## config.mk

```make
export PLATFORM = asap7
export DESIGN_NAME = mbscore_rf_wr_arb_flat
export DESIGN_NICKNAME = d
export VERILOG_FILES = /design/src/rtl/mbscore_rf_wr_arb_if.sv /design/src/rtl/mbscore_rf_wr_arb.sv /design/src/flat_wrapper.sv
export SDC_FILE = /design/constraint.sdc
export NUM_CORES = 1
export LEC_CHECK = 0
export BUFFER_PORTS_ARGS = -buffer_cell BUFx4_ASAP7_75t_R
export CAP_MARGIN = 20
export CORE_MARGIN = 1
export CORE_UTILIZATION = 55
export CORNER = TC
export CTS_CLUSTER_DIAMETER = 50
export CTS_CLUSTER_SIZE = 14
export DETAILED_ROUTE_END_ITERATION = 7
export PLACE_DENSITY_LB_ADDON = 0.15
export SYNTH_ARGS = -nofsm -noshare
export SYNTH_HDL_FRONTEND = slang
export SYNTH_SLANG_ARGS = --single-unit
```

## constraint.sdc

```tcl
# times in ps, capacitances in fF
create_clock -name clk -period 825 [get_ports clk]
set_input_delay 82.5 -clock clk [delete_from_list [all_inputs] [get_ports clk]]
set_output_delay 82.5 -clock clk [all_outputs]
set_load 2 [all_outputs]
```

## src/rtl/mbscore_rf_wr_arb_if.sv

```systemverilog
`default_nettype none
// ============================================================================
//  Module      : mbscore_rf_wr_arb_if
//  Description : Bundle of the requester, scoreboard and register-file write
//                signals around the MBScore GPR write-port arbiter.
//                master = execute/memory/decode side, slave = arbiter.
//  Revision    : 1.0 - initial release
// ============================================================================
interface mbscore_rf_wr_arb_if #(
    parameter int ADDR_W = 5,
    parameter int DATA_W = 32
);
    logic              alu_valid;
    logic              alu_ready;
    logic [ADDR_W-1:0] alu_rd;
    logic [DATA_W-1:0] alu_data;
    logic              alu_lui;

    logic              mem_valid;
    logic              mem_ready;
    logic [ADDR_W-1:0] mem_rd;
    logic [DATA_W-1:0] mem_data;

    logic              link_valid;
    logic              link_ready;
    logic [DATA_W-1:0] link_pc;

    logic              ld_issue;
    logic [ADDR_W-1:0] ld_rd;
    logic [ADDR_W-1:0] rs_addr;
    logic [ADDR_W-1:0] rt_addr;
    logic              hazard;

    logic              rf_we;
    logic [ADDR_W-1:0] rf_addr;
    logic [DATA_W-1:0] rf_wdata;
    logic [1:0]        grant_src;

    modport master (
        output alu_valid, alu_rd, alu_data, alu_lui,
        output mem_valid, mem_rd, mem_data,
        output link_valid, link_pc,
        output ld_issue, ld_rd, rs_addr, rt_addr,
        input  alu_ready, mem_ready, link_ready, hazard,
        input  rf_we, rf_addr, rf_wdata, grant_src
    );

    modport slave (
        input  alu_valid, alu_rd, alu_data, alu_lui,
        input  mem_valid, mem_rd, mem_data,
        input  link_valid, link_pc,
        input  ld_issue, ld_rd, rs_addr, rt_addr,
        output alu_ready, mem_ready, link_ready, hazard,
        output rf_we, rf_addr, rf_wdata, grant_src
    );
endinterface
`default_nettype wire

```

## src/rtl/mbscore_rf_wr_arb.sv

```systemverilog
`default_nettype none
// ============================================================================
//  Module      : mbscore_rf_wr_arb
//  Description : Shares the single GPR write port between ALU write-back,
//                queued load returns and link writes; keeps a scoreboard of
//                outstanding load destinations for decode hazard detection.
//  Revision    : 1.0 - initial release
// ============================================================================
module mbscore_rf_wr_arb #(
    parameter int ADDR_W     = 5,
    parameter int DATA_W     = 32,
    parameter int MQ_DEPTH   = 2,
    parameter int STARVE_MAX = 4
) (
    input  logic                clk,
    input  logic                rst,
    mbscore_rf_wr_arb_if.slave  bus
);

    localparam int c_mq_aw  = $clog2(MQ_DEPTH);
    localparam int c_ptr_w  = c_mq_aw + 1;
    localparam int c_cnt_w  = $clog2(STARVE_MAX + 1);
    localparam int c_nregs  = 2 ** ADDR_W;

    localparam logic [c_cnt_w-1:0] c_starve_max = c_cnt_w'(STARVE_MAX);

    localparam logic [1:0] c_src_none = 2'd0;
    localparam logic [1:0] c_src_alu  = 2'd1;
    localparam logic [1:0] c_src_mem  = 2'd2;
    localparam logic [1:0] c_src_link = 2'd3;

    // Memory-return queue
    logic [c_ptr_w-1:0] r_wr_ptr;
    logic [c_ptr_w-1:0] r_rd_ptr;
    logic [ADDR_W-1:0]  r_mq_rd   [MQ_DEPTH];
    logic [DATA_W-1:0]  r_mq_data [MQ_DEPTH];
    logic               w_empty;
    logic               w_full;
    logic               w_push;
    logic               w_pop;
    logic [ADDR_W-1:0]  w_head_rd;
    logic [DATA_W-1:0]  w_head_data;

    // Arbitration
    logic [c_cnt_w-1:0] r_starve_cnt;
    logic               w_promote;
    logic [1:0]         w_grant_src;
    logic [ADDR_W-1:0]  w_wr_addr;
    logic [DATA_W-1:0]  w_wr_data;
    logic [DATA_W-1:0]  w_alu_data;
    logic [DATA_W-1:0]  w_link_data;

    // Scoreboard
    logic [c_nregs-1:0] r_busy;
    logic [c_nregs-1:0] w_busy_nxt;

    // Write-port registers
    logic               r_rf_we;
    logic [ADDR_W-1:0]  r_rf_addr;
    logic [DATA_W-1:0]  r_rf_wdata;
    logic [1:0]         r_grant_src;

    // Extra pointer bit separates full from empty when the index bits match
    assign w_empty = (r_wr_ptr == r_rd_ptr);
    assign w_full  = (r_wr_ptr[c_ptr_w-1] != r_rd_ptr[c_ptr_w-1]) &&
                     (r_wr_ptr[c_mq_aw-1:0] == r_rd_ptr[c_mq_aw-1:0]);

    assign w_head_rd   = r_mq_rd[r_rd_ptr[c_mq_aw-1:0]];
    assign w_head_data = r_mq_data[r_rd_ptr[c_mq_aw-1:0]];

    // A full queue refuses pushes even when it pops in the same cycle
    assign w_push        = bus.mem_valid && !w_full && !rst;
    assign w_pop         = (w_grant_src == c_src_mem);
    assign bus.mem_ready = !w_full;

    assign w_alu_data  = bus.alu_lui ? (bus.alu_data << 16) : bus.alu_data;
    assign w_link_data = bus.link_pc + DATA_W'(4);
    assign w_promote   = (r_starve_cnt == c_starve_max);

    // Priority select: LINK > MEM > ALU, or ALU first once it has starved
    always_comb begin
        w_grant_src = c_src_none;
        w_wr_addr   = '0;
        w_wr_data   = '0;
        if (!rst) begin
            if (w_promote && bus.alu_valid) begin
                w_grant_src = c_src_alu;
                w_wr_addr   = bus.alu_rd;
                w_wr_data   = w_alu_data;
            end else if (bus.link_valid) begin
                w_grant_src = c_src_link;
                w_wr_addr   = {ADDR_W{1'b1}};
                w_wr_data   = w_link_data;
            end else if (!w_empty) begin
                w_grant_src = c_src_mem;
                w_wr_addr   = w_head_rd;
                w_wr_data   = w_head_data;
            end else if (bus.alu_valid) begin
                w_grant_src = c_src_alu;
                w_wr_addr   = bus.alu_rd;
                w_wr_data   = w_alu_data;
            end
        end
    end

    assign bus.alu_ready  = (w_grant_src == c_src_alu);
    assign bus.link_ready = (w_grant_src == c_src_link);

    // Queue storage; contents are qualified by the pointers so no reset needed
    always_ff @(posedge clk) begin
        if (w_push) begin
            r_mq_rd[r_wr_ptr[c_mq_aw-1:0]]   <= bus.mem_rd;
            r_mq_data[r_wr_ptr[c_mq_aw-1:0]] <= bus.mem_data;
        end
    end

    // Queue pointers, wrapping naturally through the extra bit
    always_ff @(posedge clk) begin
        if (rst) begin
            r_wr_ptr <= '0;
            r_rd_ptr <= '0;
        end else begin
            if (w_push) r_wr_ptr <= r_wr_ptr + c_ptr_w'(1);
            if (w_pop)  r_rd_ptr <= r_rd_ptr + c_ptr_w'(1);
        end
    end

    // Count consecutive ALU losses, saturating at the promotion threshold
    always_ff @(posedge clk) begin
        if (rst) begin
            r_starve_cnt <= '0;
        end else if (!bus.alu_valid || bus.alu_ready) begin
            r_starve_cnt <= '0;
        end else if (r_starve_cnt != c_starve_max) begin
            r_starve_cnt <= r_starve_cnt + c_cnt_w'(1);
        end
    end

    // Clear on load write-back, then set on issue so a same-cycle set wins
    always_comb begin
        w_busy_nxt = r_busy;
        if (w_pop) w_busy_nxt[w_head_rd] = 1'b0;
        if (bus.ld_issue && (bus.ld_rd != '0)) w_busy_nxt[bus.ld_rd] = 1'b1;
        w_busy_nxt[0] = 1'b0;
    end

    // Scoreboard register
    always_ff @(posedge clk) begin
        if (rst) r_busy <= '0;
        else     r_busy <= w_busy_nxt;
    end

    assign bus.hazard = !rst && (r_busy[bus.rs_addr] || r_busy[bus.rt_addr]);

    // Register the winning write; writes to r0 are consumed but not enabled
    always_ff @(posedge clk) begin
        if (rst) begin
            r_rf_we     <= 1'b0;
            r_rf_addr   <= '0;
            r_rf_wdata  <= '0;
            r_grant_src <= c_src_none;
        end else begin
            r_rf_we     <= (w_grant_src != c_src_none) && (w_wr_addr != '0);
            r_rf_addr   <= w_wr_addr;
            r_rf_wdata  <= w_wr_data;
            r_grant_src <= w_grant_src;
        end
    end

    assign bus.rf_we     = r_rf_we;
    assign bus.rf_addr   = r_rf_addr;
    assign bus.rf_wdata  = r_rf_wdata;
    assign bus.grant_src = r_grant_src;

endmodule
`default_nettype wire

```

## src/flat_wrapper.sv

```systemverilog
// flat-port wrapper written by rule: the top's interface ports become plain ports
module mbscore_rf_wr_arb_flat 
#(
    parameter int ADDR_W     = 5,
    parameter int DATA_W     = 32,
    parameter int MQ_DEPTH   = 2,
    parameter int STARVE_MAX = 4
)
  (clk, rst, bus_alu_valid, bus_alu_rd, bus_alu_data, bus_alu_lui, bus_mem_valid, bus_mem_rd, bus_mem_data, bus_link_valid, bus_link_pc, bus_ld_issue, bus_ld_rd, bus_rs_addr, bus_rt_addr, bus_alu_ready, bus_mem_ready, bus_link_ready, bus_hazard, bus_rf_we, bus_rf_addr, bus_rf_wdata, bus_grant_src);
  mbscore_rf_wr_arb_if #(.ADDR_W(ADDR_W), .DATA_W(DATA_W)) bus_i ();
  input  logic clk;
  input  logic rst;
  input wire logic [$bits(bus_i.alu_valid)-1:0] bus_alu_valid;
  input wire logic [$bits(bus_i.alu_rd)-1:0] bus_alu_rd;
  input wire logic [$bits(bus_i.alu_data)-1:0] bus_alu_data;
  input wire logic [$bits(bus_i.alu_lui)-1:0] bus_alu_lui;
  input wire logic [$bits(bus_i.mem_valid)-1:0] bus_mem_valid;
  input wire logic [$bits(bus_i.mem_rd)-1:0] bus_mem_rd;
  input wire logic [$bits(bus_i.mem_data)-1:0] bus_mem_data;
  input wire logic [$bits(bus_i.link_valid)-1:0] bus_link_valid;
  input wire logic [$bits(bus_i.link_pc)-1:0] bus_link_pc;
  input wire logic [$bits(bus_i.ld_issue)-1:0] bus_ld_issue;
  input wire logic [$bits(bus_i.ld_rd)-1:0] bus_ld_rd;
  input wire logic [$bits(bus_i.rs_addr)-1:0] bus_rs_addr;
  input wire logic [$bits(bus_i.rt_addr)-1:0] bus_rt_addr;
  output wire logic [$bits(bus_i.alu_ready)-1:0] bus_alu_ready;
  output wire logic [$bits(bus_i.mem_ready)-1:0] bus_mem_ready;
  output wire logic [$bits(bus_i.link_ready)-1:0] bus_link_ready;
  output wire logic [$bits(bus_i.hazard)-1:0] bus_hazard;
  output wire logic [$bits(bus_i.rf_we)-1:0] bus_rf_we;
  output wire logic [$bits(bus_i.rf_addr)-1:0] bus_rf_addr;
  output wire logic [$bits(bus_i.rf_wdata)-1:0] bus_rf_wdata;
  output wire logic [$bits(bus_i.grant_src)-1:0] bus_grant_src;
  assign bus_i.alu_valid = bus_alu_valid;
  assign bus_i.alu_rd = bus_alu_rd;
  assign bus_i.alu_data = bus_alu_data;
  assign bus_i.alu_lui = bus_alu_lui;
  assign bus_i.mem_valid = bus_mem_valid;
  assign bus_i.mem_rd = bus_mem_rd;
  assign bus_i.mem_data = bus_mem_data;
  assign bus_i.link_valid = bus_link_valid;
  assign bus_i.link_pc = bus_link_pc;
  assign bus_i.ld_issue = bus_ld_issue;
  assign bus_i.ld_rd = bus_ld_rd;
  assign bus_i.rs_addr = bus_rs_addr;
  assign bus_i.rt_addr = bus_rt_addr;
  assign bus_alu_ready = bus_i.alu_ready;
  assign bus_mem_ready = bus_i.mem_ready;
  assign bus_link_ready = bus_i.link_ready;
  assign bus_hazard = bus_i.hazard;
  assign bus_rf_we = bus_i.rf_we;
  assign bus_rf_addr = bus_i.rf_addr;
  assign bus_rf_wdata = bus_i.rf_wdata;
  assign bus_grant_src = bus_i.grant_src;
  mbscore_rf_wr_arb #(.ADDR_W(ADDR_W), .DATA_W(DATA_W), .MQ_DEPTH(MQ_DEPTH), .STARVE_MAX(STARVE_MAX)) u_core (.clk(clk), .rst(rst), .bus(bus_i));
endmodule
```

==> results of run 1 <==
==> cells by family (layout without fill, tap and decap cells) <==
kind of cell / after synthesis / after routing / synth area share
and+or+nand+nor: 352 / 352 / 0.253
AOI/OAI and AO/OA: 335 / 335 / 0.280
buffers and inverters: 164 / 301 / 0.0731
DFF: 153 / 153 / 0.354
xor gates and xnor gates: 32 / 32 / 0.0410
==> state kept, by name (all words and copies together), names as in the netlist, named ones only <==
signal	count
u_core.r_starve_cnt	3
u_core.r_busy	31
u_core.r_mq_rd	10
u_core.bus.rf_addr	5
u_core.bus.grant_src	2
u_core.bus.rf_we	1
u_core.bus.rf_wdata	32
u_core.r_mq_data	64
u_core.r_wr_ptr	2
u_core.r_rd_ptr	2
==> cell type report <==
cell class / instances / area [um2] / area share
Clock buffer: 19 / 4.01 / 0.0270
Sequential cell: 153 / 44.6 / 0.300
Tap cell: 110 / 3.21 / 0.0216
Inverter: 95 / 4.18 / 0.0281
Multi-Input combinational cell: 719 / 72.4 / 0.486
Timing Repair Buffer: 174 / 17.7 / 0.119
Clock inverter: 13 / 2.67 / 0.0179
==> routing by layer <==
layer	up-vias	track usage	share of wire
M1	3825	-	-
M2	5138	0.313	0.41
M3	744	0.208	0.43
M4	110	0.0413	0.13
M5	0	0.0369	0.038
M6	0	0	0
M7	-	0	0
==> per-stage QoR <==
| step | hold WS (ps) | util | cell area, um2 | setup WS [ps] | instances |
|---|---|---|---|---|---|
| global route | 20.2 | 0.663 | 149 | 333 | 1283 |
| detailed placement | 65.3 | 0.633 | 142 | 347 | 1251 |
| global placement | 64.9 | 0.633 | 142 | 349 | 1251 |
| floorplan | 63.6 | - | 126 | 447 | 1036 |
| finish | 23.4 | 0.663 | 149 | 342 | 1283 |
| CTS | 22.8 | 0.663 | 149 | 347 | 1283 |
==> path summary, 6_finish.rpt <==
| path | to | depth (start not counted) | start | slack, ps |
|---|---|---|---|---|
| worst min-delay path | u_core.r_mq_data[0][17] | 2 | bus_mem_data[17] | 23 |
| worst max register to register | u_core.bus.rf_we | 7 | flop | 423 |
| worst min register to register | u_core.r_mq_data[1][3] | 2 | u_core.r_mq_data[1][3] | 65 |
| worst max-delay path | bus_alu_ready | 6 | rst | 342 |
==> cell usage in the layout (no fill, tap or decap), types with 21 or more instances in the layout <==
| cell type | count |
|---|---|
| OA211x2 | 40 |
| AO21x1 | 150 |
| BUFx4 | 172 |
| OA21x2 | 34 |
| AND3x1 | 55 |
| XOR2x2 | 21 |
| INVx1 | 93 |
| AND2x2 | 50 |
| OR2x2 | 22 |
| NOR2x1 | 71 |
| NAND2x1 | 88 |
| AO32x1 | 21 |
| AOI21x1 | 44 |
| OR3x1 | 26 |
| DFFHQNx1 | 153 |
==> where the power goes <==
group / switching, uW / internal, uW
combinational: 144 / 154
clock: 105 / 114
sequential: 40.1 / 321
total: 289 / 589
==> flow_summary.toml, run 1 <==
[min_path]
hold_class = "input pin to flop"

[yosys]
synth_area_per_cell_um2 = 0.122
synth_commonest_cells = "153 x DFFHQNx1, 150 x AO21x1, 94 x INVx1"
ys_warn_count = 1
yosysMostFrequentCell = "DFFHQNx1"
netlist_area_um2 = 126
yosysTopAreaCell = "DFFHQNx1"
synth.area.top_cells = "DFFHQNx1 35%, AO21x1 10%, NAND2x1 6.1%"
synth_seq_area_share = 0.354
synth_fp_nets = 1164
synthFlopType = "DFFHQNx1"
synth.distinct_cells = 36
ys_seq_elements = 153
synth_top_area_share = 0.354
async_flop_share = 0
netlist_instances = 1036

[cells_and_area]
final_nets = 1288
num_antenna_cells = 0
layout-area-overhead-vs-synth_pct = 17.9
drive_gt1_frac = 0.342
fillers = 1240

[drt]
wl_m4_um = 375
vias = 9817
routed_wl_mm = 2.99
dr.pass1.iters = 5
wl_m3_mm = 1.28
post_drt_wl_per_cell_um = 2.33
drt_iter0_markers = 282
ant_nets = 0
drc = 0
via_per_inst = 7.65
wl_m2_mm = 1.22

[timing]
hold_violations = 0
fin_setup_tns_ps = 0
period_needed_ps = 483
fin_skew_ps = 6.84
grt_setup_unrepaired = "false"
max_freq_mhz = 2070
worst_pin_slew_ps = 260
setup_violations = 0
maxSlewHeadroom = 0.187
slew_viol_final = 0
min_period_over_period = 0.585

[power]
p_total_uw = 878
powerDensity_mw_per_mm2 = 5900
vdd_drop_max_mv = 2.10
power.static_leakage_uw = 0.129

[clock_tree]
postCtsSetupRepairBufs = 0
clock-sinks = 153
clockRootBuffer = "BUFx4"
holdBufCountCts = 0
htree_num_levels = 4
ctsResizeCount = 0
insertion_delay_ps = 87
path_clk_slew_ps = 21
numCtsBuffers = 17
cts_tree = "done"
clockBufferDepth = 2

[setup_path]
cp_slowest_stage_delay_ps = 85
critPathCaptureType = "primary output"
crit_required_ps = 743
path_buf_inv = 3
crit_fanout = 42
crit_type = "input pin to primary output"
startpoint_type = "input pin"
crit_top_cell = "BUFx4"
path_cells = "BUFx4 -> INVx2 -> OA31x2 -> AND2x2 -> AO21x1 -> BUFx4"
worstPathArrival_ps = 400
critical-path-top-delay-family = "buffers and inverters"
critPathSlowestCell = "INVx2"

[die]
ios = 172
die_w_um = 17.1
core_area_um2 = 225
start_util = 0.562
die_h_um = 17.1
dieArea_um2 = 294
num_rows = 55

[placed_design]
hpwlAfterDp_mm = 2.26
numPortBuffers = 171
place_congestion = 0.594

[global_route]
grt_pass1_vias = 8659
grt_max_degree = 75
overflow = 0
grt_pass1_wl_mm = 4.60
grtUsageTotal = 0.121

[outcome]
status = "finished, final reports clean"

[run]
cap_viol_max_count = 0
Note: power is estimated with default switching activity, not from simulation.
==> run 2, diff against run 1 <==
Clock period 825 ps to 455 ps, I/O delays scaled along.
==> run 2 against run 1 <==
  * Clock power rose by 78%
  * Setup slack worse by 290 ps
  * Clock skew is 0.68 ps lower
  * Sequential share of layout area shrank 1.1 points
  * Via count up 4.1%
  * Critical path type is now flop to primary output
  * Largest cell class unchanged
==> flow_summary.toml, run 2 (synthesized netlist as in run 1, its figures left out) <==
[outcome]
status = "finished, final reports clean"

[drt]
dr.pass1.iters = 4
via_per_inst = 7.55
drc = 0
post_drt_wl_per_cell_um = 2.29
vias = 10200
ant_nets = 0
drt_iter0_markers = 253
routed_wl_mm = 3.11

[cells_and_area]
largest_reg_flops = 64
num_antenna_cells = 0
final_cell_mix = "172 x BUFx4, 153 x DFFHQNx1, 150 x AO21x1"
drive_gt1_frac = 0.380
layout-area-overhead-vs-synth_pct = 22.5
final_nets = 1360
final_common_cell = "BUFx4"

[clock_tree]
path_clk_slew_ps = 20
clock-sinks = 153
htree_num_levels = 4
numCtsBuffers = 17
cts_tree = "done"
ctsResizeCount = 0
clockRootBuffer = "BUFx4"
insertion_delay_ps = 86
holdBufCountCts = 57
clockBufferDepth = 2
postCtsSetupRepairBufs = 0

[setup_path]
worstPathArrival_ps = 354
path_cells = "INVx1 -> AND4x1 -> AND2x2 -> AO21x1 -> BUFx4"
critPathCaptureType = "primary output"
path_buf_inv = 2
regToRegSetupSlack_ps = 105
startpoint_type = "flop"
critical-path-top-delay-family = "simple AND/OR/NAND/NOR gates"
rr_worst_depth = 6
crit_type = "flop to primary output"
crit_required_ps = 410
critPathSlowestCell = "AND4x1"
cp_slowest_stage_delay_ps = 79
crit_fanout = 15
r2r-start = "u_core.r_wr_ptr[0]"
rr_endpoint = "u_core.r_mq_data[1][20]"

[placed_design]
numPortBuffers = 171
dp_worst_setup_slack_ps = 109
place_congestion = 0.595
hpwlAfterDp_mm = 2.32

[run]
cap_viol_max_count = 0

[die]
start_util = 0.562
ios = 172
num_rows = 55
core_area_um2 = 225
die_h_um = 17.1
dieArea_um2 = 294
die_w_um = 17.1

[global_route]
grt_pass1_wl_mm = 4.81
grt_pass1_vias = 9046
grtUsageTotal = 0.126
overflow = 0
grt_max_degree = 47

[min_path]
whs_path_depth = 3
hold_class = "input pin to flop"
min_to = "u_core.r_mq_data[0][22]"
min_from = "bus_mem_data[22]"

[timing]
timing.final.ws_setup_ps = 55.1
fin_skew_ps = 6.16
hold_violations = 0
slew_viol_final = 0
max_freq_mhz = 2500
min_period_over_period = 0.879
worst_pin_slew_ps = 188
maxSlewHeadroom = 0.411
setup_violations = 0
period_needed_ps = 400
fin_setup_tns_ps = 0
grt_setup_unrepaired = "false"

[power]
power.static_leakage_uw = 0.135
powerDensity_mw_per_mm2 = 10400
vdd_drop_max_mv = 4.05
[run 2: changes by cell type in the layout (fill, tap and decap cells not counted)]
cell / delta
CKINVDCx8: +1
CKINVDCx5p33: +1
INVx8: -2
BUFx2: +61
INVx3: +1
BUFx6f: +1
BUFx3: +9
[run 2: metal layers]
metal / GRT usage / part of all wire / up-vias / wire [um]
M1: - / - / 3968 / -
M2: 0.321 / 0.40 / 5338 / 1240
M3: 0.220 / 0.43 / 810 / 1340
M4: 0.0471 / 0.13 / 108 / 410
M5: 0.0349 / 0.038 / 0 / 118
M6: 0 / 0 / 0 / 0
M7: 0 / 0 / - / 0
[run 2: final cells by class]
cell class              count  area, um2
clock buffers              18       3.81
clock inverters            14       3.09
fillers                  1184       70.0
inverters                  95       4.18
multi-input cells         719       72.4
flip-flops and latches    153       44.6
well taps                 110       3.21
repair buffers            246       23.3
[run 2: power breakdown]
group | switching (uW) | leakage (uW) | total, uW | internal [uW]
registers | 74.0 | 0.0346 | 657 | 583
logic | 265 | 0.0923 | 554 | 289
clock network | 191 | 0.00799 | 390 | 199
[run 2: worst max path at each step]
stage                                start       endpoint  slack [ps]  depth (start not counted)
finish              u_core.r_starve_cnt[2]  bus_alu_ready          55                          5
CTS                 u_core.r_starve_cnt[2]  bus_alu_ready          60                          5
global route        u_core.r_starve_cnt[2]  bus_alu_ready          46                          5
detailed placement          bus_rs_addr[0]     bus_hazard         109                          8
global placement            bus_rs_addr[0]     bus_hazard         111                          8
floorplan                   bus_rs_addr[0]     bus_hazard         151                          7
[run 2: worst min-delay path, stage by stage]
cell	delay, ps
BUFx2	15
BUFx4	24
AO21x1	21
[run 2: metrics by stage]
step           area [um2]  hold slack, ps  utilization  total power (uW)  instances
2_1_floorplan         126            50.6            -              1090       1036
3_3_place_gp          143            65.0        0.638              1210       1262
3_5_place_dp          143            65.4        0.638              1210       1262
4_1_cts               154           0.299        0.687              1600       1351
5_1_grt               155          -0.474        0.688              1640       1355
6_report              155            3.80        0.688              1600       1355
==> run 3, diff against run 2 <==
Clock period 455 ps to 510 ps, I/O delays scaled along.
==> run 3 against run 2 <==
  * Routed wire length shrank 4.3%
  * Worst hold slack gained 0.24 ps
  * Sequential share of layout area grew 0.52 points
  * Sequential cell count is the same
  * First-iteration DRC count grew 24%
  * Register-to-register slack gained 36 ps
  * Non-clock buffer count shrank 23
==> flow_summary.toml, run 3 (synthesized netlist as in run 1, its figures left out) <==
[outcome]
status = "finished, final reports clean"

[cells_and_area]
final_common_cell = "BUFx4"
final_cells = 1332
finalInstanceArea_um2 = 152
layout-area-overhead-vs-synth_pct = 20.3
final_cell_mix = "172 x BUFx4, 153 x DFFHQNx1, 150 x AO21x1"
fillers = 1236
drive_gt1_frac = 0.368
num_antenna_cells = 0
final_nets = 1337
largest_reg_flops = 64

[drt]
drt_iter0_markers = 314
routed_wl_mm = 2.97
vias = 9850
post_drt_wl_per_cell_um = 2.23
ant_nets = 0
via_per_inst = 7.39
drc = 0
dr.pass1.iters = 4

[timing]
fin_skew_ps = 6.67
setup_violations = 0
fin_setup_tns_ps = 0
grt_setup_unrepaired = "false"
hold_violations = 0
min_period_over_period = 0.845
max_freq_mhz = 2320
worst_pin_slew_ps = 208
period_needed_ps = 431
maxSlewHeadroom = 0.350
slew_viol_final = 0

[setup_path]
startpoint_type = "flop"
critPathCaptureType = "primary output"
worstPathArrival_ps = 380
crit_fanout = 26
regToRegSetupSlack_ps = 142
rr_worst_depth = 6
crit_required_ps = 459
r2r-start = "u_core.r_wr_ptr[0]"
crit_type = "flop to primary output"
rr_endpoint = "u_core.r_busy[29]"

[power]
p_total_uw = 1410
vdd_drop_max_mv = 3.14
power.static_leakage_uw = 0.132
powerDensity_mw_per_mm2 = 9280

[clock_tree]
clockRootBuffer = "BUFx4"
postCtsSetupRepairBufs = 0
insertion_delay_ps = 86
numCtsBuffers = 17
ctsResizeCount = 0
cts_tree = "done"
clock-sinks = 153
clockBufferDepth = 2
holdBufCountCts = 44
path_clk_slew_ps = 17
htree_num_levels = 4

[global_route]
overflow = 0
grt_pass1_vias = 8811
grt_pass1_wl_mm = 4.59
grtUsageTotal = 0.121
grt_max_degree = 75

[min_path]
hold_class = "input pin to flop"
min_from = "bus_alu_rd[3]"
whs_path_depth = 2
min_to = "u_core.bus.rf_addr[3]"

[die]
die_w_um = 17.1
num_rows = 55
dieArea_um2 = 294
start_util = 0.562
ios = 172
core_area_um2 = 225
die_h_um = 17.1

[placed_design]
place_congestion = 0.591
place_inst = 1253
placed_area_um2 = 142
hpwlAfterDp_mm = 2.25
numPortBuffers = 171

[run]
cap_viol_max_count = 0
==> run 3: worst max path at each step <==
stage | from | cells after the start | slack [ps] | endpoint
floorplan | bus_rs_addr[0] | 7 | 195 | bus_hazard
global placement | bus_rs_addr[0] | 8 | 155 | bus_hazard
detailed placement | bus_rs_addr[0] | 8 | 151 | bus_hazard
CTS | u_core.r_starve_cnt[2] | 5 | 81 | bus_alu_ready
global route | u_core.r_starve_cnt[2] | 5 | 67 | bus_alu_ready
finish | u_core.r_starve_cnt[2] | 5 | 79 | bus_alu_ready
==> run 3: area by class of cell <==
type	count	area, um2	area share
Multi-Input combinational cell	719	72.4	0.477
Timing Repair Buffer	223	21.4	0.141
Clock buffer	18	3.81	0.0251
Tap cell	110	3.21	0.0211
Inverter	95	4.18	0.0276
Clock inverter	14	2.20	0.0145
Sequential cell	153	44.6	0.294
==> run 3: power breakdown <==
part | internal, uW | switching, uW
registers | 520 | 64.8
clock network | 175 | 163
logic | 253 | 232
total | 948 | 460
==> run 3: worst max-delay path: stages (launching register included) <==
cell	delay [ps]
DFFHQNx1	76
INVx1	17
AND4x1	104
AND2x2	46
AO21x1	22
BUFx4	29
==> run 3: layer usage <==
layer | track usage | vias up | wire, um
M4 | 0.0371 | 108 | 339
M2 | 0.311 | 5146 | 1250
M3 | 0.211 | 673 | 1270
M5 | 0.0370 | 0 | 117
M6 | 0 | 0 | 0
M1 | - | 3923 | -
M7 | 0 | - | 0
==> run 3: stage by stage <==
stage          setup slack (ps)  hold slack (ps)  utilization
6_report                   79.3             4.04        0.676
3_5_place_dp                151             64.9        0.634
5_1_grt                    66.7           0.0594        0.676
4_1_cts                    81.1            0.954        0.675
3_3_place_gp                155             65.0        0.634
2_1_floorplan               195             56.1            -
